File: config.mk
export PLATFORM = ihp-sg13g2
export DESIGN_NAME = inst_encoder
export DESIGN_NICKNAME = d
export VERILOG_FILES = /design/src/rtl/inst_encoder_pkg.sv /design/src/rtl/inst_encoder_pack.sv /design/src/rtl/inst_encoder.sv
export SDC_FILE = /design/constraint.sdc
export NUM_CORES = 1
export LEC_CHECK = 0
export BUFFER_PORTS_ARGS = -buffer_cell sg13g2_buf_2
export CAP_MARGIN = 15
export CORE_MARGIN = 20
export CORE_UTILIZATION = 45
export CTS_CLUSTER_DIAMETER = 80
export DETAILED_ROUTE_END_ITERATION = 12
export PLACE_DENSITY = 0.74
export SLEW_MARGIN = 20
export SYNTH_ARGS = -nofsm -noshare
export SYNTH_HDL_FRONTEND = slang
export SYNTH_SLANG_ARGS = --single-unit
File: constraint.sdc
create_clock -name i_clk -period 1.9 [get_ports i_clk]
set_input_delay 0.38 -clock i_clk [delete_from_list [all_inputs] [get_ports i_clk]]
set_output_delay 0.38 -clock i_clk [all_outputs]
set_load 0.05 [all_outputs]
File: src/rtl/inst_encoder_pkg.sv
// Shared opcode/funct codes, instruction field positions and FSM state type
// for the instruction encoder and its packing sub-module.
package inst_encoder_pkg;

  localparam logic [3:0] OP_RTYPE = 4'h0;
  localparam logic [3:0] OP_LDR   = 4'h1;
  localparam logic [3:0] OP_STR   = 4'h2;
  localparam logic [3:0] OP_ADDI  = 4'h3;
  localparam logic [3:0] OP_SUBI  = 4'h4;
  localparam logic [3:0] OP_BNE   = 4'h5;
  localparam logic [3:0] OP_JMP   = 4'h6;

  localparam logic [7:0] FN_ADD  = 8'h01;
  localparam logic [7:0] FN_SUB  = 8'h02;
  localparam logic [7:0] FN_SUBS = 8'h03;
  localparam logic [7:0] FN_AND  = 8'h04;
  localparam logic [7:0] FN_OR   = 8'h05;

  localparam int OPC_LSB = 14;
  localparam int RD_LSB  = 12;
  localparam int RS1_LSB = 10;
  localparam int RS2_LSB = 8;

  typedef enum logic [1:0] {
    ST_IDLE = 2'd0,
    ST_LOAD = 2'd1,
    ST_DONE = 2'd2
  } enc_state_t;

  function automatic logic funct_legal(input logic [7:0] funct);
    return funct inside {FN_ADD, FN_SUB, FN_SUBS, FN_AND, FN_OR};
  endfunction

endpackage

File: src/rtl/inst_encoder_pack.sv
// Combinational packing of one field tuple into an instruction word, with
// illegal-opcode/funct and I-type immediate range classification.
module inst_pack
  import inst_encoder_pkg::*;
#(
  parameter int INST_WIDTH = 18
) (
  input  logic [3:0]            opcode,
  input  logic [1:0]            rd,
  input  logic [1:0]            rs1,
  input  logic [1:0]            rs2,
  input  logic [7:0]            funct,
  input  logic [13:0]           imm,
  output logic [INST_WIDTH-1:0] word,
  output logic                  illegal,
  output logic                  out_of_range
);

  always_comb begin
    word         = '0;
    illegal      = 1'b0;
    out_of_range = 1'b0;
    word[OPC_LSB +: 4] = opcode;
    case (opcode)
      OP_RTYPE: begin
        word[RD_LSB +: 2]  = rd;
        word[RS1_LSB +: 2] = rs1;
        word[RS2_LSB +: 2] = rs2;
        word[7:0]          = funct;
        illegal            = !funct_legal(funct);
      end
      OP_LDR, OP_STR, OP_ADDI, OP_SUBI: begin
        word[RD_LSB +: 2]  = rd;
        word[RS1_LSB +: 2] = rs1;
        word[7:0]          = imm[7:0];
        // Only 8 immediate bits are stored, so the upper bits must be a pure sign extension.
        out_of_range       = (imm[13:8] != {6{imm[7]}});
      end
      OP_BNE, OP_JMP: begin
        word[13:0] = imm;
      end
      default: illegal = 1'b1;
    endcase
  end

endmodule

File: src/rtl/inst_encoder.sv
// Load-session controller: accepts field tuples, packs legal ones and writes
// them to consecutive instruction-memory addresses with a registered strobe.
module inst_encoder
  import inst_encoder_pkg::*;
#(
  parameter int ADDR_WIDTH = 8,
  parameter int INST_WIDTH = 18
) (
  input  logic                  i_clk,
  input  logic                  i_rst_n,
  input  logic                  i_start,
  input  logic [ADDR_WIDTH-1:0] i_base_addr,
  input  logic [ADDR_WIDTH:0]   i_len,
  input  logic                  i_valid,
  output logic                  o_ready,
  input  logic [3:0]            i_opcode,
  input  logic [1:0]            i_rd,
  input  logic [1:0]            i_rs1,
  input  logic [1:0]            i_rs2,
  input  logic [7:0]            i_funct,
  input  logic [13:0]           i_imm,
  output logic                  o_imem_we,
  output logic [ADDR_WIDTH-1:0] o_imem_addr,
  output logic [INST_WIDTH-1:0] o_imem_wdata,
  output logic                  o_busy,
  output logic                  o_done,
  output logic                  o_err_illegal,
  output logic                  o_err_range
);

  enc_state_t            state, next_state;
  logic [ADDR_WIDTH-1:0] addr_cnt;
  logic [ADDR_WIDTH:0]   remaining;
  logic [INST_WIDTH-1:0] packed_word;
  logic                  illegal, out_of_range;
  logic                  accept, legal_accept, start_ok, last_write;

  inst_pack #(.INST_WIDTH(INST_WIDTH)) u_pack (
    .opcode       (i_opcode),
    .rd           (i_rd),
    .rs1          (i_rs1),
    .rs2          (i_rs2),
    .funct        (i_funct),
    .imm          (i_imm),
    .word         (packed_word),
    .illegal      (illegal),
    .out_of_range (out_of_range)
  );

  assign accept       = i_valid && o_ready;
  assign legal_accept = accept && !illegal && !out_of_range;
  assign start_ok     = (state == ST_IDLE) && i_start;
  assign last_write   = legal_accept && (remaining == (ADDR_WIDTH+1)'(1));

  always_ff @(posedge i_clk) begin
    if (!i_rst_n) state <= ST_IDLE;
    else          state <= next_state;
  end

  always_comb begin
    next_state = state;
    o_ready    = (state == ST_LOAD);
    o_busy     = (state == ST_LOAD) || (state == ST_DONE);
    o_done     = (state == ST_DONE);
    case (state)
      ST_IDLE: if (i_start) next_state = (i_len != '0) ? ST_LOAD : ST_DONE;
      ST_LOAD: if (last_write) next_state = ST_DONE;
      ST_DONE: next_state = ST_IDLE;
      default: next_state = ST_IDLE;
    endcase
  end

  // Rejected tuples only raise their sticky flag; address and count stay put.
  always_ff @(posedge i_clk) begin
    if (!i_rst_n) begin
      addr_cnt      <= '0;
      remaining     <= '0;
      o_imem_we     <= 1'b0;
      o_imem_addr   <= '0;
      o_imem_wdata  <= '0;
      o_err_illegal <= 1'b0;
      o_err_range   <= 1'b0;
    end else begin
      o_imem_we <= legal_accept;
      if (start_ok) begin
        addr_cnt      <= i_base_addr;
        remaining     <= i_len;
        o_err_illegal <= 1'b0;
        o_err_range   <= 1'b0;
      end
      if (legal_accept) begin
        o_imem_addr  <= addr_cnt;
        o_imem_wdata <= packed_word;
        addr_cnt     <= addr_cnt + ADDR_WIDTH'(1);
        remaining    <= remaining - (ADDR_WIDTH+1)'(1);
      end
      if (accept && illegal)      o_err_illegal <= 1'b1;
      if (accept && out_of_range) o_err_range   <= 1'b1;
    end
  end

endmodule
== After elaboration in Yosys (flattened, before gate mapping) ==
Cells that the tools add are included.
Cells by class
  $add $sub $neg: 2
  equality and inequality tests: 17
  muxes and demuxes: 16
  reduce and logical (&&, ||, !) cells: 23
Operators by type and width (number)
  9-bit two-way mux: 2
  8-bit by 2-bit == test with 1-bit output, second input constant: 2
  8-bit by 3-bit == test with 1-bit output, second input constant: 2
  8-bit two-way mux: 2
  8-bit case mux with 2 select lines: 1
  4-bit by 3-bit == test with 1-bit output, second input constant: 3
  9-bit by 1-bit == test with 1-bit output, second input constant: 1
  9-bit nonzero test: 1
  9-bit by 1-bit subtractor with 9-bit output, second input constant: 1
  8-bit by 1-bit adder with 8-bit output, second input constant: 1
  4-bit by 2-bit == test with 1-bit output, second input constant: 2
  8-bit by 1-bit == test with 1-bit output, second input constant: 1
  2-bit case mux with 2 select lines: 2
  4-bit case mux with 2 select lines: 1
  1-bit logical AND: 7
  2-bit two-way mux: 3
  6-bit inequality test: 1
  2-bit nonzero test: 3
  6-bit OR reduction: 1
  5-bit nonzero test: 1
  5-bit OR reduction: 1
  4-bit by 1-bit == test with 1-bit output, second input constant: 1
  4-bit zero test: 1
  1-bit two-way mux: 4
  other kinds (11): 13
Storage, ports and cells
  register bits after elaboration: 48
  input bits: 53
  output and inout bits: 32

== Logic depth before layout (Yosys ltp) ==
Gate-level depths: netlist of run 1.
  depth in word-level cells: 10
  mapped depth: 11
  gate-level depth less buffers: 6

== Hierarchy ==
From an unflattened synthesis of run 1, not the netlist that was laid out.
Unflattened totals
  cells, all modules: 354
  area, all modules: 5207.0 µm²
Modules (own cells, without submodules)
  inst_encoder: instances 1, cells an instance 278, area an instance 4488.4 µm², seq. area each 2351.5 µm²
  inst_pack: instances 1, cells an instance 76, area an instance 718.5 µm², seq. area each 0.0 µm²

== Worst setup path after synthesis of run 1 ==
Ideal clock, no wire load.
  path kind: register -> register
  start: register state[0]
  end: register o_imem_wdata[0]
  library setup time: 0.126 ns
  arrival: 1.542 ns
  required time: 1.774 ns
  slack: 0.231 ns
  cell stages (with the launch flop): 7
  clock period less this slack: 1.669 ns
  path through: dfrbpq_1 -> nor2b_1 -> nand2_1 -> nor3_2 -> buf_4 -> nand4_1 -> a21oi_1
On the way
  cells in the longest elaborated chain, start to end: 4
RTL lines
  from (decl): line inst_encoder.sv:31  | enc_state_t state, next_state;
  from (signal assigned): line inst_encoder.sv:57  | else state <= next_state;
  2-bit by 1-bit == test with 1-bit output: line inst_encoder.sv:62  | o_ready = (state == ST_LOAD);
  named net o_ready: line inst_encoder.sv:15  | output logic o_ready,
  1-bit logical AND: line inst_encoder.sv:50  | assign accept = i_valid && o_ready;
  1-bit logical AND (2 in series): line inst_encoder.sv:51  | assign legal_accept = accept && !illegal && !out_of_range;
  to (signal assigned): line inst_encoder.sv:93  | o_imem_wdata <= packed_word;
  to (decl): line inst_encoder.sv:24  | output logic [INST_WIDTH-1:0] o_imem_wdata,
The timed path passes the listed nets, and every way through them passes these cells.
A chain may end at the register's enable or synchronous reset.

== Worst setup path after layout of run 1 ==
  start: input i_opcode[2]
  end: register remaining[8]
On the way
  cells in the longest elaborated chain, start to end: 7
  elaborated cells on any way between the ends: 17
  those cells by class: 6 x eq/ne; 3 x mux; 8 x reduce/logical
RTL lines
  from (decl): line inst_encoder.sv:16  | input logic [3:0] i_opcode,
  4-bit by 1-bit == test with 1-bit output, or another cell as far along: line inst_encoder_pack.sv:24  | case (opcode)
  6-bit OR reduction (no line)
  1-bit case mux with 2 select lines: line inst_encoder_pack.sv:24
  1-bit zero test: line inst_encoder.sv:51
  1-bit logical AND: line inst_encoder.sv:51
  1-bit logical AND *: line inst_encoder.sv:51
  9-bit two-way mux or 2-bit nonzero test (tied branches)
  to (signal assigned): line inst_encoder.sv:87  | remaining <= i_len;
  to (signal assigned): line inst_encoder.sv:95  | remaining <= remaining - (ADDR_WIDTH+1)'(1);
  to (decl): line inst_encoder.sv:33  | logic [ADDR_WIDTH:0] remaining;
Every way passes the cells marked *; elsewhere a longest branch is shown, timed or not.

==> results of run 1 <==
-- registers in the layout, summed over array words and instances (netlist names) --
signal	flops
o_err_illegal	1
remaining	9
o_imem_wdata	18
o_err_range	1
o_imem_addr	8
addr_cnt	8
state	2
o_imem_we	1
-- cells in the final DEF (no fill, tap or decap), types with 15 or more instances in the layout --
| cell | instances |
|---|---|
| sg13g2_a22oi_1 | 25 |
| sg13g2_buf_2 | 85 |
| sg13g2_tiehi | 48 |
| sg13g2_buf_1 | 34 |
| sg13g2_nand2_1 | 62 |
| sg13g2_o21ai_1 | 15 |
| sg13g2_nor2_1 | 17 |
| sg13g2_a21oi_1 | 46 |
| sg13g2_dfrbpq_1 | 48 |
| sg13g2_inv_1 | 17 |
-- logic make-up after synthesis --
group	Yosys count	synth area share (%)
flip-flops	48	44.6
other	1	0.138
AO/OA/AOI/OAI	98	18.9
multiplexers	2	0.689
buffers and inverters	42	6.37
AND/OR/NAND/NOR	167	28.8
XOR/XNOR	2	0.551
-- worst max-delay path by stage --
stage	slack, ns	end	cells past startpoint	from
3_3_place_gp	0.17	o_imem_wdata[0]	8	i_opcode[2]
5_1_grt	0.24	remaining[8]	8	i_opcode[2]
6_report	0.32	remaining[8]	8	i_opcode[2]
4_1_cts	0.35	remaining[8]	8	i_opcode[2]
3_5_place_dp	0.11	remaining[8]	8	i_opcode[2]
2_1_floorplan	0.23	o_imem_wdata[0]	6	state[0]
-- cell type report --
cell class | count | area [um^2] | share of cell area, %
Clock buffer | 9 | 131 | 2.00
Inverter | 17 | 92.5 | 1.42
Multi-Input combinational cell | 269 | 2570 | 39.4
Sequential cell | 48 | 2350 | 36.0
Tie cell | 48 | 348 | 5.33
Timing Repair Buffer | 120 | 1030 | 15.8
-- metrics by stage --
stage | util (%) | cells
final | 59.2 | 511
after global routing | 59.2 | 511
after CTS | 59.2 | 511
after detailed placement | 58.1 | 502
after global placement | 58.1 | 502
after floorplan | - | 407
-- where the power goes --
part / switching (W) / internal, W
registers: 0.0000252 / 0.00142
logic: 0.000181 / 0.000113
clock network: 0.000212 / 0.000174
-- metal layers --
metal | GRT usage [%] | vias up
Metal5 | 0 | -
Metal4 | 0.0425 | 0
Metal3 | 11.9 | 87
Metal2 | 18.8 | 1312
Metal1 | - | 1576
==> results.toml, run 1 <==
[floorplan]
tapCellCount = 0
die_height_um = 148
core_area_mm2 = 0.0110
core.rowCount = 27
design.portCount = 85
floorplan.initialDensity_pct = 47.8
floorplan.die.width_um = 148
die-area_mm2 = 0.0220

[power_and_ir_drop]
vdd_ir_drop_max_v = 0.00608
power_total_w = 0.00212
power_per_cell_area_mw_per_mm2 = 325
power.leakage_nw = 303

[timing]
max_freq_ghz = 0.634
final-setup-viol-count = 0
timing.final.max_slew_violations = 0
final_min_period_over_clock_period_pct = 83.0
rsz_0062_raised_after_global_routing = "no"
final.setup.tns_ns = 0
number_of_max_fanout_violations_in_the_final_report = 0
worst_clock_skew_ns = 0.00443
hold_violations = 0
finalCriticalPeriod_ns = 1.58
slew-limit-headroom_pct = 89.2
worst_slack_ns = 0.323
worst_pin_slew_ns = 0.270
fin_worst_hold_slack_ns = 0.286

[cells_and_area]
post-route-cell-area_mm2 = 0.00653
filler_cell_count = 637
drive_gt1_share_pct = 19.4
antenna-diode-count = 0
syn2layout_area_growth_pct = 23.9
nets = 566

[synth]
synthesis.area_per_instance_um2 = 14.6
ys_seq_area_share_pct = 44.6
netlist.top_cell.by_area = "sg13g2_dfrbpq_1"
synth.area.top_cells = "sg13g2_dfrbpq_1 (45%), sg13g2_nand2_1 (8.5%), sg13g2_a21oi_1 (7.9%)"
synth-seq-cells = 48
syn-instance-count = 360
synthMostInstantiatedCell = "sg13g2_nand2_1"
most_instantiated_flip_flop_cell_in_the_synthesis_netlist = "sg13g2_dfrbpq_1"
synthDominantCellAreaShare_pct = 44.6
yosys.cell_types.count = 32
yosys-top-cells-count = "sg13g2_nand2_1 (62), sg13g2_dfrbpq_1 (48), sg13g2_a21oi_1 (46), sg13g2_a22oi_1 (25)"
post_synth_instance_area_mm2 = 0.00527
ys.warnings.count = 1

[clocking]
postCtsResizedCells = 0
cts_inserted_buffers = 9
clkLatencyLatePin_ns = 0.23
cts.reportedPaths.clkPinSlew_ns = 0.05
htreeDepth = 3
cts_tree = "done"
clockRootBuffer = "sg13g2_buf_4"
postCtsSetupBuffers = 0
ctsLongestPathBuffers = 2
cts_hold_buffers = 0
clock-sinks = 48

[global_route]
initial_antenna_violation_count = 0
grt_util_all_layers_pct = 7.50
first_global_vias = 2954
wire_length_of_the_first_global_routing_pass_um = 18600
grt_max_degree = 9
globalRouteOverflowTotal = 0

[worst_setup_path]
crit_path_cell_trace = "buf_2 > and2_1 > a221oi_1 > nand2_1 > buf_1 > nor4_1 > mux2_1 > a21oi_1"
arrival_ns = 1.68
worst_setup_path_start_kind = "input port"
setup.worst_path.class = "input port to register"
rr_startpoint = "state[0]"
reg2reg_slack_ns = 0.48
cpLargestDelayFamily = "simple AND/OR/NAND/NOR gates"
worstPathMaxFanout = 8
slowest_delay_ns = 0.24
timing.critical_path.required_ns = 2.00
sum_of_buffers_and_inverters_on_the_critical_path = 2
worstSetupEndpointType = "register"
regToRegEndpoint = "remaining[8]"
critical-path-slowest-cell = "sg13g2_nor4_1"
worst-r2r-cell-count = 6

[min_path]
hp-start = "o_imem_wdata[17]"
hold-path-cell-count = 1
hold_class = "register to register"
hold_end = "o_imem_wdata[17]"

[placement]
buffer_ports.inserted = 84
dpl.hpwl_um = 9970
routabilityCongestion = 0.580
placed_cell_area_mm2 = 0.00640
place_ws_ns = 0.112

[outcome]
outcome = "finished clean"

[route]
routed_wirelength_um = 12000
drc_errors = 0
detail_route.iter0.violations = 215
metal4RoutedLength_um = 471
vias_per_cell = 5.82
detail_route.wirelength.metal2_um = 6000
final_antenna_net_count = 0
drt-wirelength-per-cell_um = 23.4
dr_total_vias = 2975
top_layer_used = "Metal4"
route.metal3.wl_um = 5490
drtPass1Iterations = 4

[flow_run]
timing.max_cap.violations = 0
(Power assumes the default switching activity.)
==> run 2: changes to the inputs <==
PLACE_DENSITY = 0.77   (was 0.74)
clock period = 1.3 ns   (was 1.9 ns; I/O delays follow)
==> run 2 against run 1 <==
  * Flip-flop and latch count did not move
  * Register-to-register slack got worse by 0.40 ns
  * Die area did not move
  * Largest cell class unchanged
==> results.toml, run 2 (synthesis results as in run 1) <==
[outcome]
outcome = "finished clean"

[worst_setup_path]
critPathLaunch = "i_funct[6]"
timing.critical_path.required_ns = 1.40
worst-r2r-cell-count = 6
worstPathMaxFanout = 7
worst_setup_path_start_kind = "input port"
crit_path_cell_trace = "buf_16 > or4_1 > o21ai_1 > and2_2 > nand3_1 > buf_2 > or3_1 > a21oi_2"
slowest_delay_ns = 0.21
critical-path-slowest-cell = "sg13g2_or4_1"
setup.worst_path.class = "input port to register"
regToRegEndpoint = "remaining[8]"
reg2reg_slack_ns = 0.08
arrival_ns = 1.37
crit_path_end = "o_imem_wdata[10]"
worstSetupEndpointType = "register"
rr_startpoint = "state[0]"

[cells_and_area]
nets = 604
number_of_flip_flops_under_the_largest_register_name = 18
finalNonFillerCells = 549
commonest_cells_after_routing_fill_and_taps_aside = "sg13g2_buf_2 (101), sg13g2_nand2_1 (59), sg13g2_dfrbpq_1 (48), sg13g2_tiehi (48), sg13g2_buf_1 (47)"
largest_registers = "o_imem_wdata x18, remaining x9"
drive_gt1_share_pct = 25.5
layout.cells.most_common = "sg13g2_buf_2"
filler_cell_count = 599
syn2layout_area_growth_pct = 34.7
antenna-diode-count = 0
most_flop_heavy_register = "o_imem_wdata"

[floorplan]
die-area_mm2 = 0.0220
floorplan.initialDensity_pct = 47.8
design.portCount = 85
tapCellCount = 0
core.rowCount = 27
die_height_um = 148
core_area_mm2 = 0.0110
floorplan.die.width_um = 148

[global_route]
globalRouteOverflowTotal = 0
wire_length_of_the_first_global_routing_pass_um = 20200
first_global_vias = 3249
grt_util_all_layers_pct = 8.12
grt_max_degree = 9
initial_antenna_violation_count = 0

[power_and_ir_drop]
vdd_ir_drop_max_v = 0.00618
power.leakage_nw = 279
power_per_cell_area_mw_per_mm2 = 448

[clocking]
clock-sinks = 48
htreeDepth = 3
clkLatencyLatePin_ns = 0.23
cts.reportedPaths.clkPinSlew_ns = 0.05
cts_inserted_buffers = 9
ctsLongestPathBuffers = 2
cts_tree = "done"
clockRootBuffer = "sg13g2_buf_4"

[timing]
finalCriticalPeriod_ns = 1.26
timing.final.max_slew_violations = 0
worst_pin_slew_ns = 0.256
final-setup-viol-count = 0
worst_clock_skew_ns = 0.00975
final.setup.tns_ns = 0
rsz_0062_raised_after_global_routing = "yes"
number_of_max_fanout_violations_in_the_final_report = 0
slew-limit-headroom_pct = 89.8
max_freq_ghz = 0.791
final_min_period_over_clock_period_pct = 97.3
hold_violations = 0

[route]
final_antenna_net_count = 0
drc_errors = 0
drtPass1Iterations = 4
detail_route.iter0.violations = 215
routed_wirelength_um = 13000
vias_per_cell = 5.77
dr_total_vias = 3168
drt-wirelength-per-cell_um = 23.7

[placement]
routabilityCongestion = 0.500
place_inst = 534
dpl.hpwl_um = 10900
buffer_ports.inserted = 84

[min_path]
hold_class = "input port to register"
hold-path-cell-count = 3

[flow_run]
timing.max_cap.violations = 0
-- run 2: changes by cell type in the layout (fill, tap and decap cells not counted), sizes merged --
| cell | change |
|---|---|
| buf | +38 |
-- run 2: what timing repair did --
action | 4_1_cts | 5_1_grt
resized for setup | 0 | 20
endpoints found under the setup margin | 0 | 33
hold endpoints to repair | 0 | 0
setup buffers | 0 | 6
hold buffers | 0 | 0
-- run 2: cell type report --
class | count | area, um^2 | area share (%)
Tie cell | 48 | 348 | 4.91
Sequential cell | 48 | 2350 | 33.1
Clock buffer | 9 | 131 | 1.84
Inverter | 17 | 92.5 | 1.30
Multi-Input combinational cell | 269 | 2670 | 37.6
Timing Repair Buffer | 158 | 1510 | 21.3
-- run 2: worst min path at each step --
stage | startpoint | to
2_1_floorplan | addr_cnt[7] | o_imem_addr[7]
3_3_place_gp | o_imem_wdata[17] | o_imem_wdata[17]
3_5_place_dp | o_imem_wdata[17] | o_imem_wdata[17]
4_1_cts | i_len[3] | remaining[3]
5_1_grt | i_len[6] | remaining[6]
6_report | i_len[3] | remaining[3]
-- run 2: where the power goes --
group          total (W)  switching (W)  internal (W)
logic           0.000515       0.000300      0.000215
clock network   0.000567       0.000312      0.000255
registers        0.00210      0.0000291       0.00207
-- run 2: through the flow --
stage	worst slack, ns	hold WS, ns	cell area [um^2]	total power, W	util [%]
after floorplan	-0.120	0.283	5770	0.00242	-
after global placement	-0.205	0.269	6790	0.00259	61.6
after detailed placement	-0.234	0.271	6790	0.00261	61.6
after CTS	0.00706	0.235	6920	0.00317	62.8
after global routing	-0.0280	0.242	7100	0.00329	64.4
final	0.0356	0.245	7100	0.00318	64.4
-- run 2: routing by layer --
layer	share of wire, %	vias up	wire length, um	global-route usage (%)
Metal1	-	1654	-	-
Metal2	55	1418	7140	21.9
Metal3	41	96	5340	11.6
Metal4	3.9	0	511	0.255
Metal5	0	-	0	0
-- run 2: critical path, delay by kind of cell --
kind,cells,cell delay [ns]
buffers and inverters,2,0.21
AO/OA/AOI/OAI,2,0.22
AND/OR/NAND/NOR,4,0.68
